## src/rtl/stopwatch_bcd4.sv

```systemverilog
// Four-digit BCD stopwatch (SS.cc) with debounced start/stop and clear buttons,
// a RUN/STOP/IDLE state machine and a centisecond prescaler.
module stopwatch_bcd4 #(
  parameter int TICK_DIV = 10,
  parameter int DEBOUNCE = 20
) (
  input  logic        clk_1k,
  input  logic        reset,
  input  logic        btn_ss,
  input  logic        btn_clr,
  output logic [15:0] bcd,
  output logic [3:0]  dp,
  output logic        running,
  output logic        ovf
);

  localparam int DB_W   = (DEBOUNCE > 1) ? $clog2(DEBOUNCE) : 1;
  localparam int TICK_W = (TICK_DIV > 1) ? $clog2(TICK_DIV) : 1;

  typedef enum logic [1:0] {IDLE, RUN, STOP} state_t;

  state_t            state_reg;
  logic [TICK_W-1:0] presc_reg;
  logic              running_reg;
  logic              ovf_reg;
  logic [1:0]        btn_raw;
  logic [1:0]        press;
  logic [4:0]        carry;
  logic              tick;
  logic              clear_go;

  assign btn_raw = {btn_clr, btn_ss};

  // A button only becomes armed after it has been seen released for DEBOUNCE
  // cycles, so a button held through reset cannot trigger until re-pressed.
  genvar gi;
  generate
    for (gi = 0; gi < 2; gi++) begin : g_btn
      logic            meta_reg, sync_reg, level_reg, prev_reg, armed_reg;
      logic [DB_W-1:0] db_cnt_reg, arm_cnt_reg;

      always_ff @(posedge clk_1k) begin
        if (reset) begin
          meta_reg    <= 1'b0;
          sync_reg    <= 1'b0;
          level_reg   <= 1'b0;
          prev_reg    <= 1'b0;
          armed_reg   <= 1'b0;
          db_cnt_reg  <= '0;
          arm_cnt_reg <= '0;
        end else begin
          meta_reg <= btn_raw[gi];
          sync_reg <= meta_reg;
          prev_reg <= level_reg;
          if (sync_reg != level_reg) begin
            if (db_cnt_reg == DB_W'(DEBOUNCE - 1)) begin
              level_reg  <= sync_reg;
              db_cnt_reg <= '0;
            end else begin
              db_cnt_reg <= db_cnt_reg + 1'b1;
            end
          end else begin
            db_cnt_reg <= '0;
          end
          if (!armed_reg) begin
            if (sync_reg || level_reg)
              arm_cnt_reg <= '0;
            else if (arm_cnt_reg == DB_W'(DEBOUNCE - 1))
              armed_reg <= 1'b1;
            else
              arm_cnt_reg <= arm_cnt_reg + 1'b1;
          end
        end
      end

      assign press[gi] = level_reg && !prev_reg && armed_reg;
    end
  endgenerate

  assign tick     = (state_reg == RUN) && (presc_reg == TICK_W'(TICK_DIV - 1));
  assign clear_go = (state_reg == STOP) && press[1];
  assign carry[0] = tick;

  // Ripple-carry decade chain; gi = 0 is cs_ones in bcd[3:0].
  generate
    for (gi = 0; gi < 4; gi++) begin : g_dig
      logic [3:0] digit_reg;

      always_ff @(posedge clk_1k) begin
        if (reset || clear_go)
          digit_reg <= 4'd0;
        else if (carry[gi])
          digit_reg <= (digit_reg == 4'd9) ? 4'd0 : digit_reg + 4'd1;
      end

      assign carry[gi+1]       = carry[gi] && (digit_reg == 4'd9);
      assign bcd[gi*4 +: 4]    = digit_reg;
    end
  endgenerate

  always_ff @(posedge clk_1k) begin
    if (reset) begin
      state_reg   <= IDLE;
      presc_reg   <= '0;
      running_reg <= 1'b0;
      ovf_reg     <= 1'b0;
    end else begin
      case (state_reg)
        IDLE: begin
          // clr wins over a coincident ss press here
          if (!press[1] && press[0]) begin
            state_reg   <= RUN;
            running_reg <= 1'b1;
          end
        end
        RUN: begin
          presc_reg <= tick ? '0 : presc_reg + 1'b1;
          if (carry[4])
            ovf_reg <= 1'b1;
          if (press[0]) begin
            state_reg   <= STOP;
            running_reg <= 1'b0;
          end
        end
        STOP: begin
          if (press[1]) begin
            state_reg <= IDLE;
            presc_reg <= '0;
            ovf_reg   <= 1'b0;
          end else if (press[0]) begin
            state_reg   <= RUN;
            running_reg <= 1'b1;
          end
        end
        default: begin
          state_reg   <= IDLE;
          running_reg <= 1'b0;
        end
      endcase
    end
  end

  assign running = running_reg;
  assign ovf     = ovf_reg;
  assign dp      = 4'b0100;

endmodule

```

## config.mk

```make
export PLATFORM = ihp-sg13g2
export DESIGN_NAME = stopwatch_bcd4
export DESIGN_NICKNAME = d
export VERILOG_FILES = /design/src/rtl/stopwatch_bcd4.sv
export SDC_FILE = /design/constraint.sdc
export NUM_CORES = 1
export LEC_CHECK = 0
export ABC_CLOCK_PERIOD_IN_PS = 1100
export BUFFER_PORTS_ARGS = -buffer_cell sg13g2_buf_1
export CAP_MARGIN = 20
export CORE_UTILIZATION = 30
export CTS_CLUSTER_DIAMETER = 150
export DETAILED_ROUTE_END_ITERATION = 7
export SLEW_MARGIN = 0
export SYNTH_ARGS = -nofsm -noshare
export SYNTH_HDL_FRONTEND = slang
export SYNTH_SLANG_ARGS = --single-unit
```

## constraint.sdc

```tcl
create_clock -name clk_1k -period 1.1 [get_ports clk_1k]
set_clock_uncertainty 0.15 [all_clocks]
set_input_delay 0.11 -clock clk_1k [delete_from_list [all_inputs] [get_ports clk_1k]]
set_output_delay 0.11 -clock clk_1k [all_outputs]
set_load 0.02 [all_outputs]
```

## ihp-sg13g2_excerpts/config.mk

```make
# Some lines of ihp-sg13g2/config.mk
# The design's config.mk overrides what is set with ?=.
export DONT_USE_CELLS += \
sg13g2_lgcp_1 \
sg13g2_sighold \
sg13g2_slgcp_1 \
sg13g2_dfrbp_2
export CORE_MARGIN ?= 17.5
export PLACE_DENSITY ?= 0.65
export MIN_ROUTING_LAYER    ?= Metal2
export MAX_ROUTING_LAYER    ?= Metal5
```

## ihp-sg13g2_excerpts/tech.lef

```lef
# Some lines of ihp-sg13g2/lef/sg13g2_tech.lef
LAYER Metal2
  TYPE ROUTING ;
  DIRECTION VERTICAL ;
  PITCH 0.48 ;
  WIDTH 0.20 ;
END Metal2
LAYER Metal3
  TYPE ROUTING ;
  DIRECTION HORIZONTAL ;
  PITCH 0.42 ;
  WIDTH 0.20 ;
END Metal3
LAYER Metal4
  TYPE ROUTING ;
  DIRECTION VERTICAL ;
  PITCH 0.48 ;
  WIDTH 0.20 ;
END Metal4
LAYER Metal5
  TYPE ROUTING ;
  DIRECTION HORIZONTAL ;
  PITCH 0.42 ;
  WIDTH 0.20 ;
END Metal5
# Some lines of ihp-sg13g2/lef/sg13g2_stdcell.lef
SITE CoreSite
  CLASS CORE ;
  SIZE 0.48 BY 3.78 ;
END CoreSite
```

## ihp-sg13g2_excerpts/setRC.tcl

```tcl
# Some lines of ihp-sg13g2/setRC.tcl
# Resistance in kohm and capacitance in pF, per um of wire. Final timing uses extracted values instead.
set_layer_rc -layer Metal2 -resistance 2.53519E-03 -capacitance 1.69121E-04
set_layer_rc -layer Metal3 -resistance 1.54329E-03 -capacitance 1.82832E-04
set_layer_rc -layer Metal4 -resistance 6.31424E-04 -capacitance 1.66454E-04
set_layer_rc -layer Metal5 -resistance 6.84051E-04 -capacitance 8.57431E-05
set_wire_rc -signal -resistance 2.07259E-03 -capacitance 1.73072E-04
set_wire_rc -clock -resistance 2.48603E-03 -capacitance 1.44812E-04
```

## ihp-sg13g2_excerpts/cells.lib

```liberty
/* Excerpt of the cell library that the flow read, with its values unchanged. Cells: for some kinds
   of gate, the type with the most total area after synthesis. It also covers part of the worst
   setup path after layout. Delay tables are given for some arcs of that path. Other cells,
   attributes and tables are omitted. */
/* ihp-sg13g2/lib/sg13g2_stdcell_typ_1p20V_25C.lib */
library (sg13g2_stdcell_typ_1p20V_25C) {
  delay_model : table_lookup;
  capacitive_load_unit (1,pf);
  leakage_power_unit : "1pW";
  time_unit : "1ns";
  voltage_unit : "1V";
  input_threshold_pct_fall : 50;
  input_threshold_pct_rise : 50;
  nom_temperature : 25;
  nom_voltage : 1.2;
  output_threshold_pct_fall : 50;
  output_threshold_pct_rise : 50;
  slew_lower_threshold_pct_fall : 20;
  slew_lower_threshold_pct_rise : 20;
  slew_upper_threshold_pct_fall : 80;
  slew_upper_threshold_pct_rise : 80;
  operating_conditions (sg13g2_stdcell_typ_1p20V_25C) {
    process : 1;
    temperature : 25;
    voltage : 1.2;
  }
  lu_table_template (TIMING_DELAY_7x7ds1) {
    variable_1 : input_net_transition;
    variable_2 : total_output_net_capacitance;
  }
  cell (sg13g2_a21oi_1) {
    area : 9.072;
    cell_leakage_power : 114.477;
    pin (Y) {
      direction : "output";
      function : "!((A1*A2)+B1)";
      max_capacitance : 0.3;
    }
    pin (A1) {
      direction : "input";
      capacitance : 0.00301392;
    }
    pin (A2) {
      direction : "input";
      capacitance : 0.00304949;
    }
    pin (B1) {
      direction : "input";
      capacitance : 0.00287829;
    }
  }
  cell (sg13g2_and4_1) {
    area : 14.5152;
    pin (X) {
      direction : "output";
      function : "(A*B*C*D)";
      max_capacitance : 0.3;
      timing () {
        related_pin : "A";
        timing_sense : positive_unate;
        timing_type : combinational;
        cell_rise (TIMING_DELAY_7x7ds1) {
          index_1 ("0.0186, 0.0966, 0.174, 0.3294, 0.6408, 1.263, 2.5074");
          index_2 ("0.001, 0.0234, 0.039, 0.0648, 0.108, 0.18, 0.3");
          values ( \
            "0.113783, 0.19665, 0.242218, 0.314731, 0.434768, 0.634549, 0.966897", \
            "0.14386, 0.227413, 0.2729, 0.345443, 0.465448, 0.665044, 0.997441", \
            "0.168425, 0.252895, 0.298685, 0.371451, 0.491633, 0.691146, 1.02355", \
            "0.205512, 0.291996, 0.338017, 0.410977, 0.531537, 0.730977, 1.06367", \
            "0.258575, 0.351427, 0.397371, 0.469836, 0.589715, 0.788515, 1.12142", \
            "0.332953, 0.439785, 0.486001, 0.559043, 0.678693, 0.87797, 1.20978", \
            "0.438103, 0.566954, 0.618976, 0.693217, 0.813993, 1.01386, 1.3455" \
          );
        }
      }
    }
    pin (A) {
      direction : "input";
      capacitance : 0.00236977;
    }
    pin (B) {
      direction : "input";
      capacitance : 0.00249579;
    }
    pin (C) {
      direction : "input";
      capacitance : 0.00249119;
    }
    pin (D) {
      direction : "input";
      capacitance : 0.00249915;
    }
  }
  cell (sg13g2_dfrbpq_1) {
    area : 48.9888;
    cell_leakage_power : 510.516;
    pin (Q) {
      direction : "output";
      function : "IQ";
      max_capacitance : 0.3;
    }
    pin (CLK) {
      direction : "input";
      capacitance : 0.00276968;
    }
    pin (D) {
      direction : "input";
      capacitance : 0.00141962;
    }
    pin (RESET_B) {
      direction : "input";
      capacitance : 0.00508666;
    }
    ff (IQ,IQN) {
      clear : "RESET_B'";
      clocked_on : "CLK";
      next_state : "D";
    }
  }
  cell (sg13g2_nand3b_1) {
    area : 12.7008;
    pin (Y) {
      direction : "output";
      function : "!(!A_N*B*C)";
      max_capacitance : 0.3;
      timing () {
        related_pin : "A_N";
        timing_sense : positive_unate;
        timing_type : combinational;
        cell_fall (TIMING_DELAY_7x7ds1) {
          index_1 ("0.0186, 0.0966, 0.174, 0.3294, 0.6408, 1.263, 2.5074");
          index_2 ("0.001, 0.0234, 0.039, 0.0648, 0.108, 0.18, 0.3");
          values ( \
            "0.0761481, 0.214057, 0.307378, 0.461502, 0.71923, 1.14883, 1.86472", \
            "0.107709, 0.245637, 0.339225, 0.493611, 0.751407, 1.18122, 1.89755", \
            "0.127132, 0.265134, 0.35891, 0.513288, 0.772956, 1.2013, 1.91731", \
            "0.155041, 0.292877, 0.386609, 0.541097, 0.799201, 1.22905, 1.94541", \
            "0.192686, 0.330485, 0.424028, 0.578499, 0.836764, 1.26663, 1.98261", \
            "0.239366, 0.381156, 0.473999, 0.627672, 0.88559, 1.31557, 2.03175", \
            "0.293573, 0.447047, 0.540555, 0.693723, 0.950757, 1.38022, 2.09688" \
          );
        }
      }
    }
    pin (A_N) {
      direction : "input";
      capacitance : 0.00222256;
    }
    pin (B) {
      direction : "input";
      capacitance : 0.00297309;
    }
    pin (C) {
      direction : "input";
      capacitance : 0.00298984;
    }
  }
  cell (sg13g2_nor2_1) {
    area : 7.2576;
    cell_leakage_power : 82.9235;
    pin (Y) {
      direction : "output";
      function : "!(A+B)";
      max_capacitance : 0.3;
    }
    pin (A) {
      direction : "input";
      capacitance : 0.00304068;
    }
    pin (B) {
      direction : "input";
      capacitance : 0.00291906;
    }
  }
  cell (sg13g2_nor2b_2) {
    area : 12.7008;
    pin (Y) {
      direction : "output";
      function : "!(A+!B_N)";
      max_capacitance : 0.6;
      timing () {
        related_pin : "B_N";
        timing_sense : positive_unate;
        timing_type : combinational;
        cell_fall (TIMING_DELAY_7x7ds1) {
          index_1 ("0.0186, 0.0966, 0.174, 0.3294, 0.6408, 1.263, 2.5074");
          index_2 ("0.001, 0.0468, 0.078, 0.1296, 0.216, 0.36, 0.6");
          values ( \
            "0.0700496, 0.129777, 0.165906, 0.225027, 0.323606, 0.48757, 0.760409", \
            "0.10684, 0.167617, 0.203814, 0.262942, 0.361491, 0.525297, 0.798196", \
            "0.131482, 0.193655, 0.229943, 0.288948, 0.387458, 0.551188, 0.823979", \
            "0.167015, 0.232196, 0.268586, 0.327501, 0.425947, 0.58955, 0.86224", \
            "0.215332, 0.287361, 0.323522, 0.382323, 0.480558, 0.643812, 0.916196", \
            "0.274089, 0.357559, 0.395418, 0.454866, 0.552959, 0.715062, 0.986886", \
            "0.34411, 0.448151, 0.490401, 0.55192, 0.649445, 0.813403, 1.08365" \
          );
        }
      }
    }
    pin (A) {
      direction : "input";
      capacitance : 0.00567165;
    }
    pin (B_N) {
      direction : "input";
      capacitance : 0.00268047;
    }
  }
  cell (sg13g2_o21ai_1) {
    area : 9.072;
    cell_leakage_power : 126.64;
    pin (Y) {
      direction : "output";
      function : "!((A1+A2)*B1)";
      max_capacitance : 0.3;
    }
    pin (A1) {
      direction : "input";
      capacitance : 0.00337155;
    }
    pin (A2) {
      direction : "input";
      capacitance : 0.0033406;
    }
    pin (B1) {
      direction : "input";
      capacitance : 0.00320963;
    }
  }
  cell (sg13g2_xnor2_1) {
    area : 14.5152;
    cell_leakage_power : 194.767;
    pin (Y) {
      direction : "output";
      function : "!(A^B)";
      max_capacitance : 0.3;
    }
    pin (A) {
      direction : "input";
      capacitance : 0.00562179;
    }
    pin (B) {
      direction : "input";
      capacitance : 0.00508831;
    }
  }
}
```

; ---- Word level (Yosys, flattened, before mapping)
; Cells that the tools add are included.
[totals]
ff_bits = 54
inputBits = 4
out_inout_bits = 22
wordCells = 116
[classes]
add_sub_neg = 9
n_eq_ne = 22
mux = 30
bitwise_logic = 4
reduce_logical = 29
[ops]
columns = cell, count
row1 = two-way mux 4 bit, 6
row2 = adder 4 x 1 -> 4 bit (second input constant), 5
row3 = adder 5 x 1 -> 5 bit (second input constant), 4
row4 = equality test 4 bit (second input constant), 5
row5 = equality test 5 bit (second input constant), 4
row6 = two-way mux 5 bit, 4
row7 = != test 2 bit (second input constant), 8
row8 = two-way mux 1 bit, 12
row9 = logical AND 1 bit, 11
row10 = AND reduction 2 bit, 5
row11 = two-way mux 2 bit, 4
row12 = one-hot mux 4 bit (2 select lines), 1
row13 = one-hot mux 2 bit (3 select lines), 1
row14 = AND reduction 3 bit, 2
row15 = OR reduction 3 bit, 2
row16 = inverter 1 bit, 4
row17 = AND reduction 4 bit, 1
row18 = logical NOT 1 bit, 3
row19 = logical OR 1 bit, 3
row20 = != test 3 bit (second input constant), 1
row21 = one-hot mux 1 bit (3 select lines), 1
row22 = equality test 2 x 1 -> 1 bit (second input constant), 1
row23 = equality test 2 bit (second input constant), 1
row24 = logical NOT 2 bit, 1
row25 = 3 further kinds, 4

; ---- Longest topological paths before layout
[logic_depth]
ltp_word = 8
mapped_depth = 6
ltp_nobuf = 5

; ---- Worst setup path after synthesis
; OpenSTA, ideal clock, no wires.
[synth_path]
path_type = flip-flop to flip-flop
startpoint = register g_dig[0].digit_reg[1]
endpoint = register g_dig[3].digit_reg[3]
setup_ns = 0.126
t_arrival_ns = 0.958
required_ns = 0.824
setup_slack_ns = -0.134
path_stages_with_launch = 6
path_buffers = 0
synth_period_minus_slack_ns = 1.234
path_cell_list = dfrbpq_1 > nand3b_1 > nor4_1 > nand3_1 > mux2_1 > a21oi_2
[synth_via]
elab_chain_len = 4
[synth_lines]
columns = element, line_no
row1 = from (decl), 87  ; logic [3:0] digit_reg;
row2 = from (signal assigned), 93  ; digit_reg <= (digit_reg == 4'd9) ? 4'd0 : digit_reg + 4'd1;
row3 = equality test 4 bit, 96  ; assign carry[gi+1] = carry[gi] && (digit_reg == 4'd9);
row4 = logical AND 1 bit (3 in series), 96
row5 = to (signal assigned), 93
row6 = to (decl), 87
; Every way passes these cells.
; A chain may end at the register's enable or synchronous reset.

; ---- Worst setup path in the final report
[layout_path]
startpoint = register g_dig[0].digit_reg[1]
endpoint = register g_dig[3].digit_reg[1]
; The elaborated chain is that of the path after synthesis.

; ---- Cells and area after synthesis, for the excerpt's cell types
[synth_cell_usage]
columns = cell, count, area_um2
row1 = dfrbpq_1, 54, 2645.4
row2 = nor2_1, 38, 275.8
row3 = xnor2_1, 14, 203.2
row4 = a21oi_1, 22, 199.6
row5 = o21ai_1, 17, 154.2
row6 = nand3b_1, 6, 76.2
row7 = nor2b_2, 2, 25.4
row8 = and4_1, 1, 14.5
row9 = types not in the excerpt (25), 133, 1261.0
row10 = total, 287, 4855.3

; ---- Cell delays on the worst setup path of the routed design
; Loads are pin plus wire capacitance. Wire resistance can move a delay away from a plain table lookup.
[layout_path_start]
path_type = flip-flop to flip-flop
launch_clk_at_ns = 0.2317
[layout_path_arcs]
columns = cell, pins, edges, wire_delay_in_ns, in_slew_ns, fanout, output_load_pF, cell_delay_ns, out_arrival_ns
row1 = dfrbpq_2, CLK to Q, rise to fall, 0.0000, 0.0483, 2, 0.0061, 0.1880, 0.4198
row2 = nand3b_1, A_N to Y, fall to fall, 0.0000, 0.0241, 2, 0.0114, 0.1424, 0.5622
row3 = buf_1, A to X, fall to fall, 0.0002, 0.1166, 2, 0.0086, 0.1100, 0.6724
row4 = buf_1, A to X, fall to fall, 0.0002, 0.0381, 1, 0.0062, 0.0738, 0.7463
row5 = nor2_2, B to Y, fall to rise, 0.0001, 0.0290, 2, 0.0074, 0.0539, 0.8002
row6 = and4_1, A to X, rise to rise, 0.0001, 0.0520, 2, 0.0104, 0.1614, 0.9616
row7 = mux2_1, S to X, rise to fall, 0.0001, 0.0656, 1, 0.0037, 0.1668, 1.1285
row8 = nor2b_2, B_N to Y, fall to fall, 0.0000, 0.0389, 1, 0.0022, 0.0812, 1.2098
[layout_capture]
t_arrival_ns = 1.2098
required_ns = 1.0813
setup_slack_ns = -0.1285

==> flow_summary_export.csv <==
group,metric,value,unit
outcome,status,"finished, violations left",
outcome,violations,"negative setup slack",
die,num_io_pins,26,
critical_path,crit_fanout,2,
synthesis,synth_top_area_share,54.5,%
synthesis,ys_ff_latch,54,
placement,dp_hpwl,6100,um
clock_network,cts_root_buf,"buf_4",
job,maxCapViolations,0,
critical_path,reg2reg_from,"g_dig[0].digit_reg[1]$_SDFFE_PP0P_",
sta,layout_min_cycle_time,1.23,ns
routing,dr.pass1.iters,5,
synthesis,netlist_instances,287,
routing,dr_wl_metal3,3180,um
placement,place.gp.congestion,0.450,
global_routing,grt_max_degree,9,
die,num_rows,33,
sta,worst_pin_slew,0.196,ns
finish,area_growth,31.5,%
clock_network,cts_buffers,9,
synthesis,yosysMostFrequentCell,"dfrbpq_1",
global_routing,grt_first_pass_wirelength,13400,um
die,dieArea,26300,um^2
die,well_tap_count,0,
critical_path,startpoint_type,"flop",
clock_network,cts_tree,"done",
routing,vias,2269,
placement,port_buffers,21,
min_path,min-delay-start,"g_btn[0].meta_reg$_SDFF_PP0_",
die,die_h,162,um
clock_network,cts.clk_slew.worst_paths,0.05,ns
finish,antenna_cells,0,
finish,largest_reg_flops,16,
critical_path,cp_slowest_cell,"dfrbpq_2",
routing,wl,7950,um
routing,wl_metal2,4640,um
critical_path,cpMostUsedCell,"buf_1",
sta,whs,0.114,ns
placement,dp_cells,416,
power_and_ir_drop,p_per_area,561,nW/um^2
finish,design_area,6380,um^2
synthesis,ys_warn_count,1,
sta,finalMaxSlewViolations,0,
synthesis,ys.flop_type,"dfrbpq_1",
sta,finalWorstSetupSlack,-0.129,ns
critical_path,startpoint,"g_dig[0].digit_reg[1]$_SDFFE_PP0P_",
clock_network,clock_latency,0.24,ns
die,start_util,30.7,%
finish,final_nets,445,
synthesis,avgSynthCellArea,16.9,um^2
finish,drive_above_1_share,15.0,%
placement,placed_area,5900,um^2
routing,drt-initial-drc-count,113,
synthesis,yosysSeqAreaShare,54.5,%
critical_path,critPathKind,"reg2reg",
global_routing,grt_pass1_vias,2280,
power_and_ir_drop,peakVddDrop,7.99,mV
sta,slew_headroom,92.2,%
min_path,hold_path.class,"reg2reg",
sta,tns,-1.39,ns
sta,drv_fanout,0,
critical_path,crit_chain,"nand3b_1 -> buf_1 -> buf_1 -> nor2_2 -> and4_1 -> mux2_1 -> nor2b_2",
routing,wl_metal4,126,um
global_routing,grt_overflow,0,
clock_network,clock-sinks,54,
critical_path,slowest_delay,0.19,ns
synthesis,synth_top_area_cell,"dfrbpq_1",
synthesis,syn-cell-area,4860,um^2
critical_path,crit_path_end_kind,"flop",
global_routing,grt_use_total,4.32,%
sta,setup_viol,17,
clock_network,cts-htree-levels,3,
clock_network,cts_buffer_depth,2,
sta,hold_viol_final,0,
sta,grt_setup_unrepaired,"true",
routing,drc,0,
synthesis,ys_types,33,
sta,timing.fmax,814,MHz
routing,ant_nets,0,
routing,vias_per_cell,5.09,
die,core,15800,um^2
routing,wire_per_inst,17.8,um
power_and_ir_drop,p_leak,0.605,uW
sta,post-route-period-util,112,%
global_routing,antenna_found_initial,0,
synthesis,synthTopCellsByCount,"54 x dfrbpq_1, 38 x nor2_1, 22 x a21oi_1",
die,die_x,162,um
critical_path,cp.arrival,1.21,ns
critical_path,crit_required,1.08,ns
finish,fin_cells,446,
synthesis,synth.area.top_cells,"dfrbpq_1 54%, nor2_1 5.7%, xnor2_1 4.2%",
==> logic make-up after synthesis <==
family / share of synthesized area, %
xor+xnor: 6.88
compound gates: 8.33
buf+inv: 3.10
flops: 54.5
mux: 1.16
other cells: 0.299
simple gates: 25.7
==> layer usage <==
metal | vias to the layer above | part of all wire, % | global-route usage, %
Metal2 | 966 | 58 | 11.6
Metal5 | - | 0 | 0
Metal3 | 32 | 40 | 6.34
Metal1 | 1271 | - | -
Metal4 | 0 | 1.6 | 0
==> layout make-up <==
cell class / instances / area (um^2)
tie: 58 / 421
clock inverter: 2 / 10.9
sequential: 54 / 2660
inverter: 14 / 76.2
clock buffer: 14 / 167
timing repair buffer: 97 / 838
multi-input combinational: 207 / 2210
fill: 1030 / 9420
==> worst paths after layout <==
path / cells after the start / slack (ns) / endpoint
worst max register to register: 7 / -0.13 / g_dig[3].digit_reg[1]$_SDFFE_PP0P_
worst min register to register: 1 / 0.11 / g_btn[0].sync_reg$_SDFF_PP0_
worst max-delay path: 7 / -0.13 / g_dig[3].digit_reg[1]$_SDFFE_PP0P_
worst min-delay path: 1 / 0.11 / g_btn[0].sync_reg$_SDFF_PP0_
==> per-stage QoR <==
step / setup WS, ns / power [uW] / utilization (%)
global placement: -0.110 / 2820 / 37.3
CTS: -0.159 / 3610 / 39.5
detailed placement: -0.137 / 2820 / 37.3
finish: -0.129 / 3580 / 40.4
floorplan: -0.103 / 2790 / -
global route: -0.208 / 3720 / 40.4
==> critical path, delay by kind of cell, from the launching register on <==
kind                   cells  cell delay, ns
buffers and inverters      2            0.18
DFF                        1            0.19
muxes                      1            0.17
and+or+nand+nor            4            0.43
==> cells in the final DEF, fill, tap and decap left out, types with 3 or more instances in the layout <==
cell | synthesis | final
buf_1 | 9 | 81
tiehi | 1 | 55
dfrbpq_1 | 54 | 44
nor2_1 | 38 | 34
a21oi_1 | 22 | 20
o21ai_1 | 17 | 17
inv_1 | 14 | 16
xnor2_1 | 14 | 14
nand2_1 | 17 | 13
nor2b_1 | 13 | 13
nand3_1 | 12 | 12
buf_4 | 0 | 12
buf_2 | 1 | 11
dfrbpq_2 | 0 | 10
xor2_1 | 9 | 9
nor4_2 | 0 | 7
nand2b_1 | 9 | 7
nand4_1 | 6 | 6
nor3_2 | 1 | 6
nand3b_1 | 6 | 6
or2_1 | 5 | 5
nor3_1 | 10 | 5
nand2_2 | 0 | 4
nor2_2 | 0 | 4
buf_8 | 0 | 4
a21oi_2 | 1 | 3
nor4_1 | 10 | 3
nand2b_2 | 1 | 3
tielo | 1 | 3
dlygate4sd3_1 | 0 | 3
==> power breakdown <==
group	total [uW]	switching, uW	internal (uW)
registers	2680	8.98	2670
clock network	788	429	358
logic	113	68.4	45.0
==> repair_timing <==
| item | 4_1_cts | 5_1_grt |
|---|---|---|
| pin swaps | 14 | 7 |
| gates resized for setup | 15 | 16 |
| endpoints found under the hold margin | 3 | 0 |
| setup buffers | 5 | 6 |
| hold buffers | 3 | 0 |
| endpoints found under the setup margin | 21 | 32 |
Note: power is estimated with default switching activity, not from simulation.
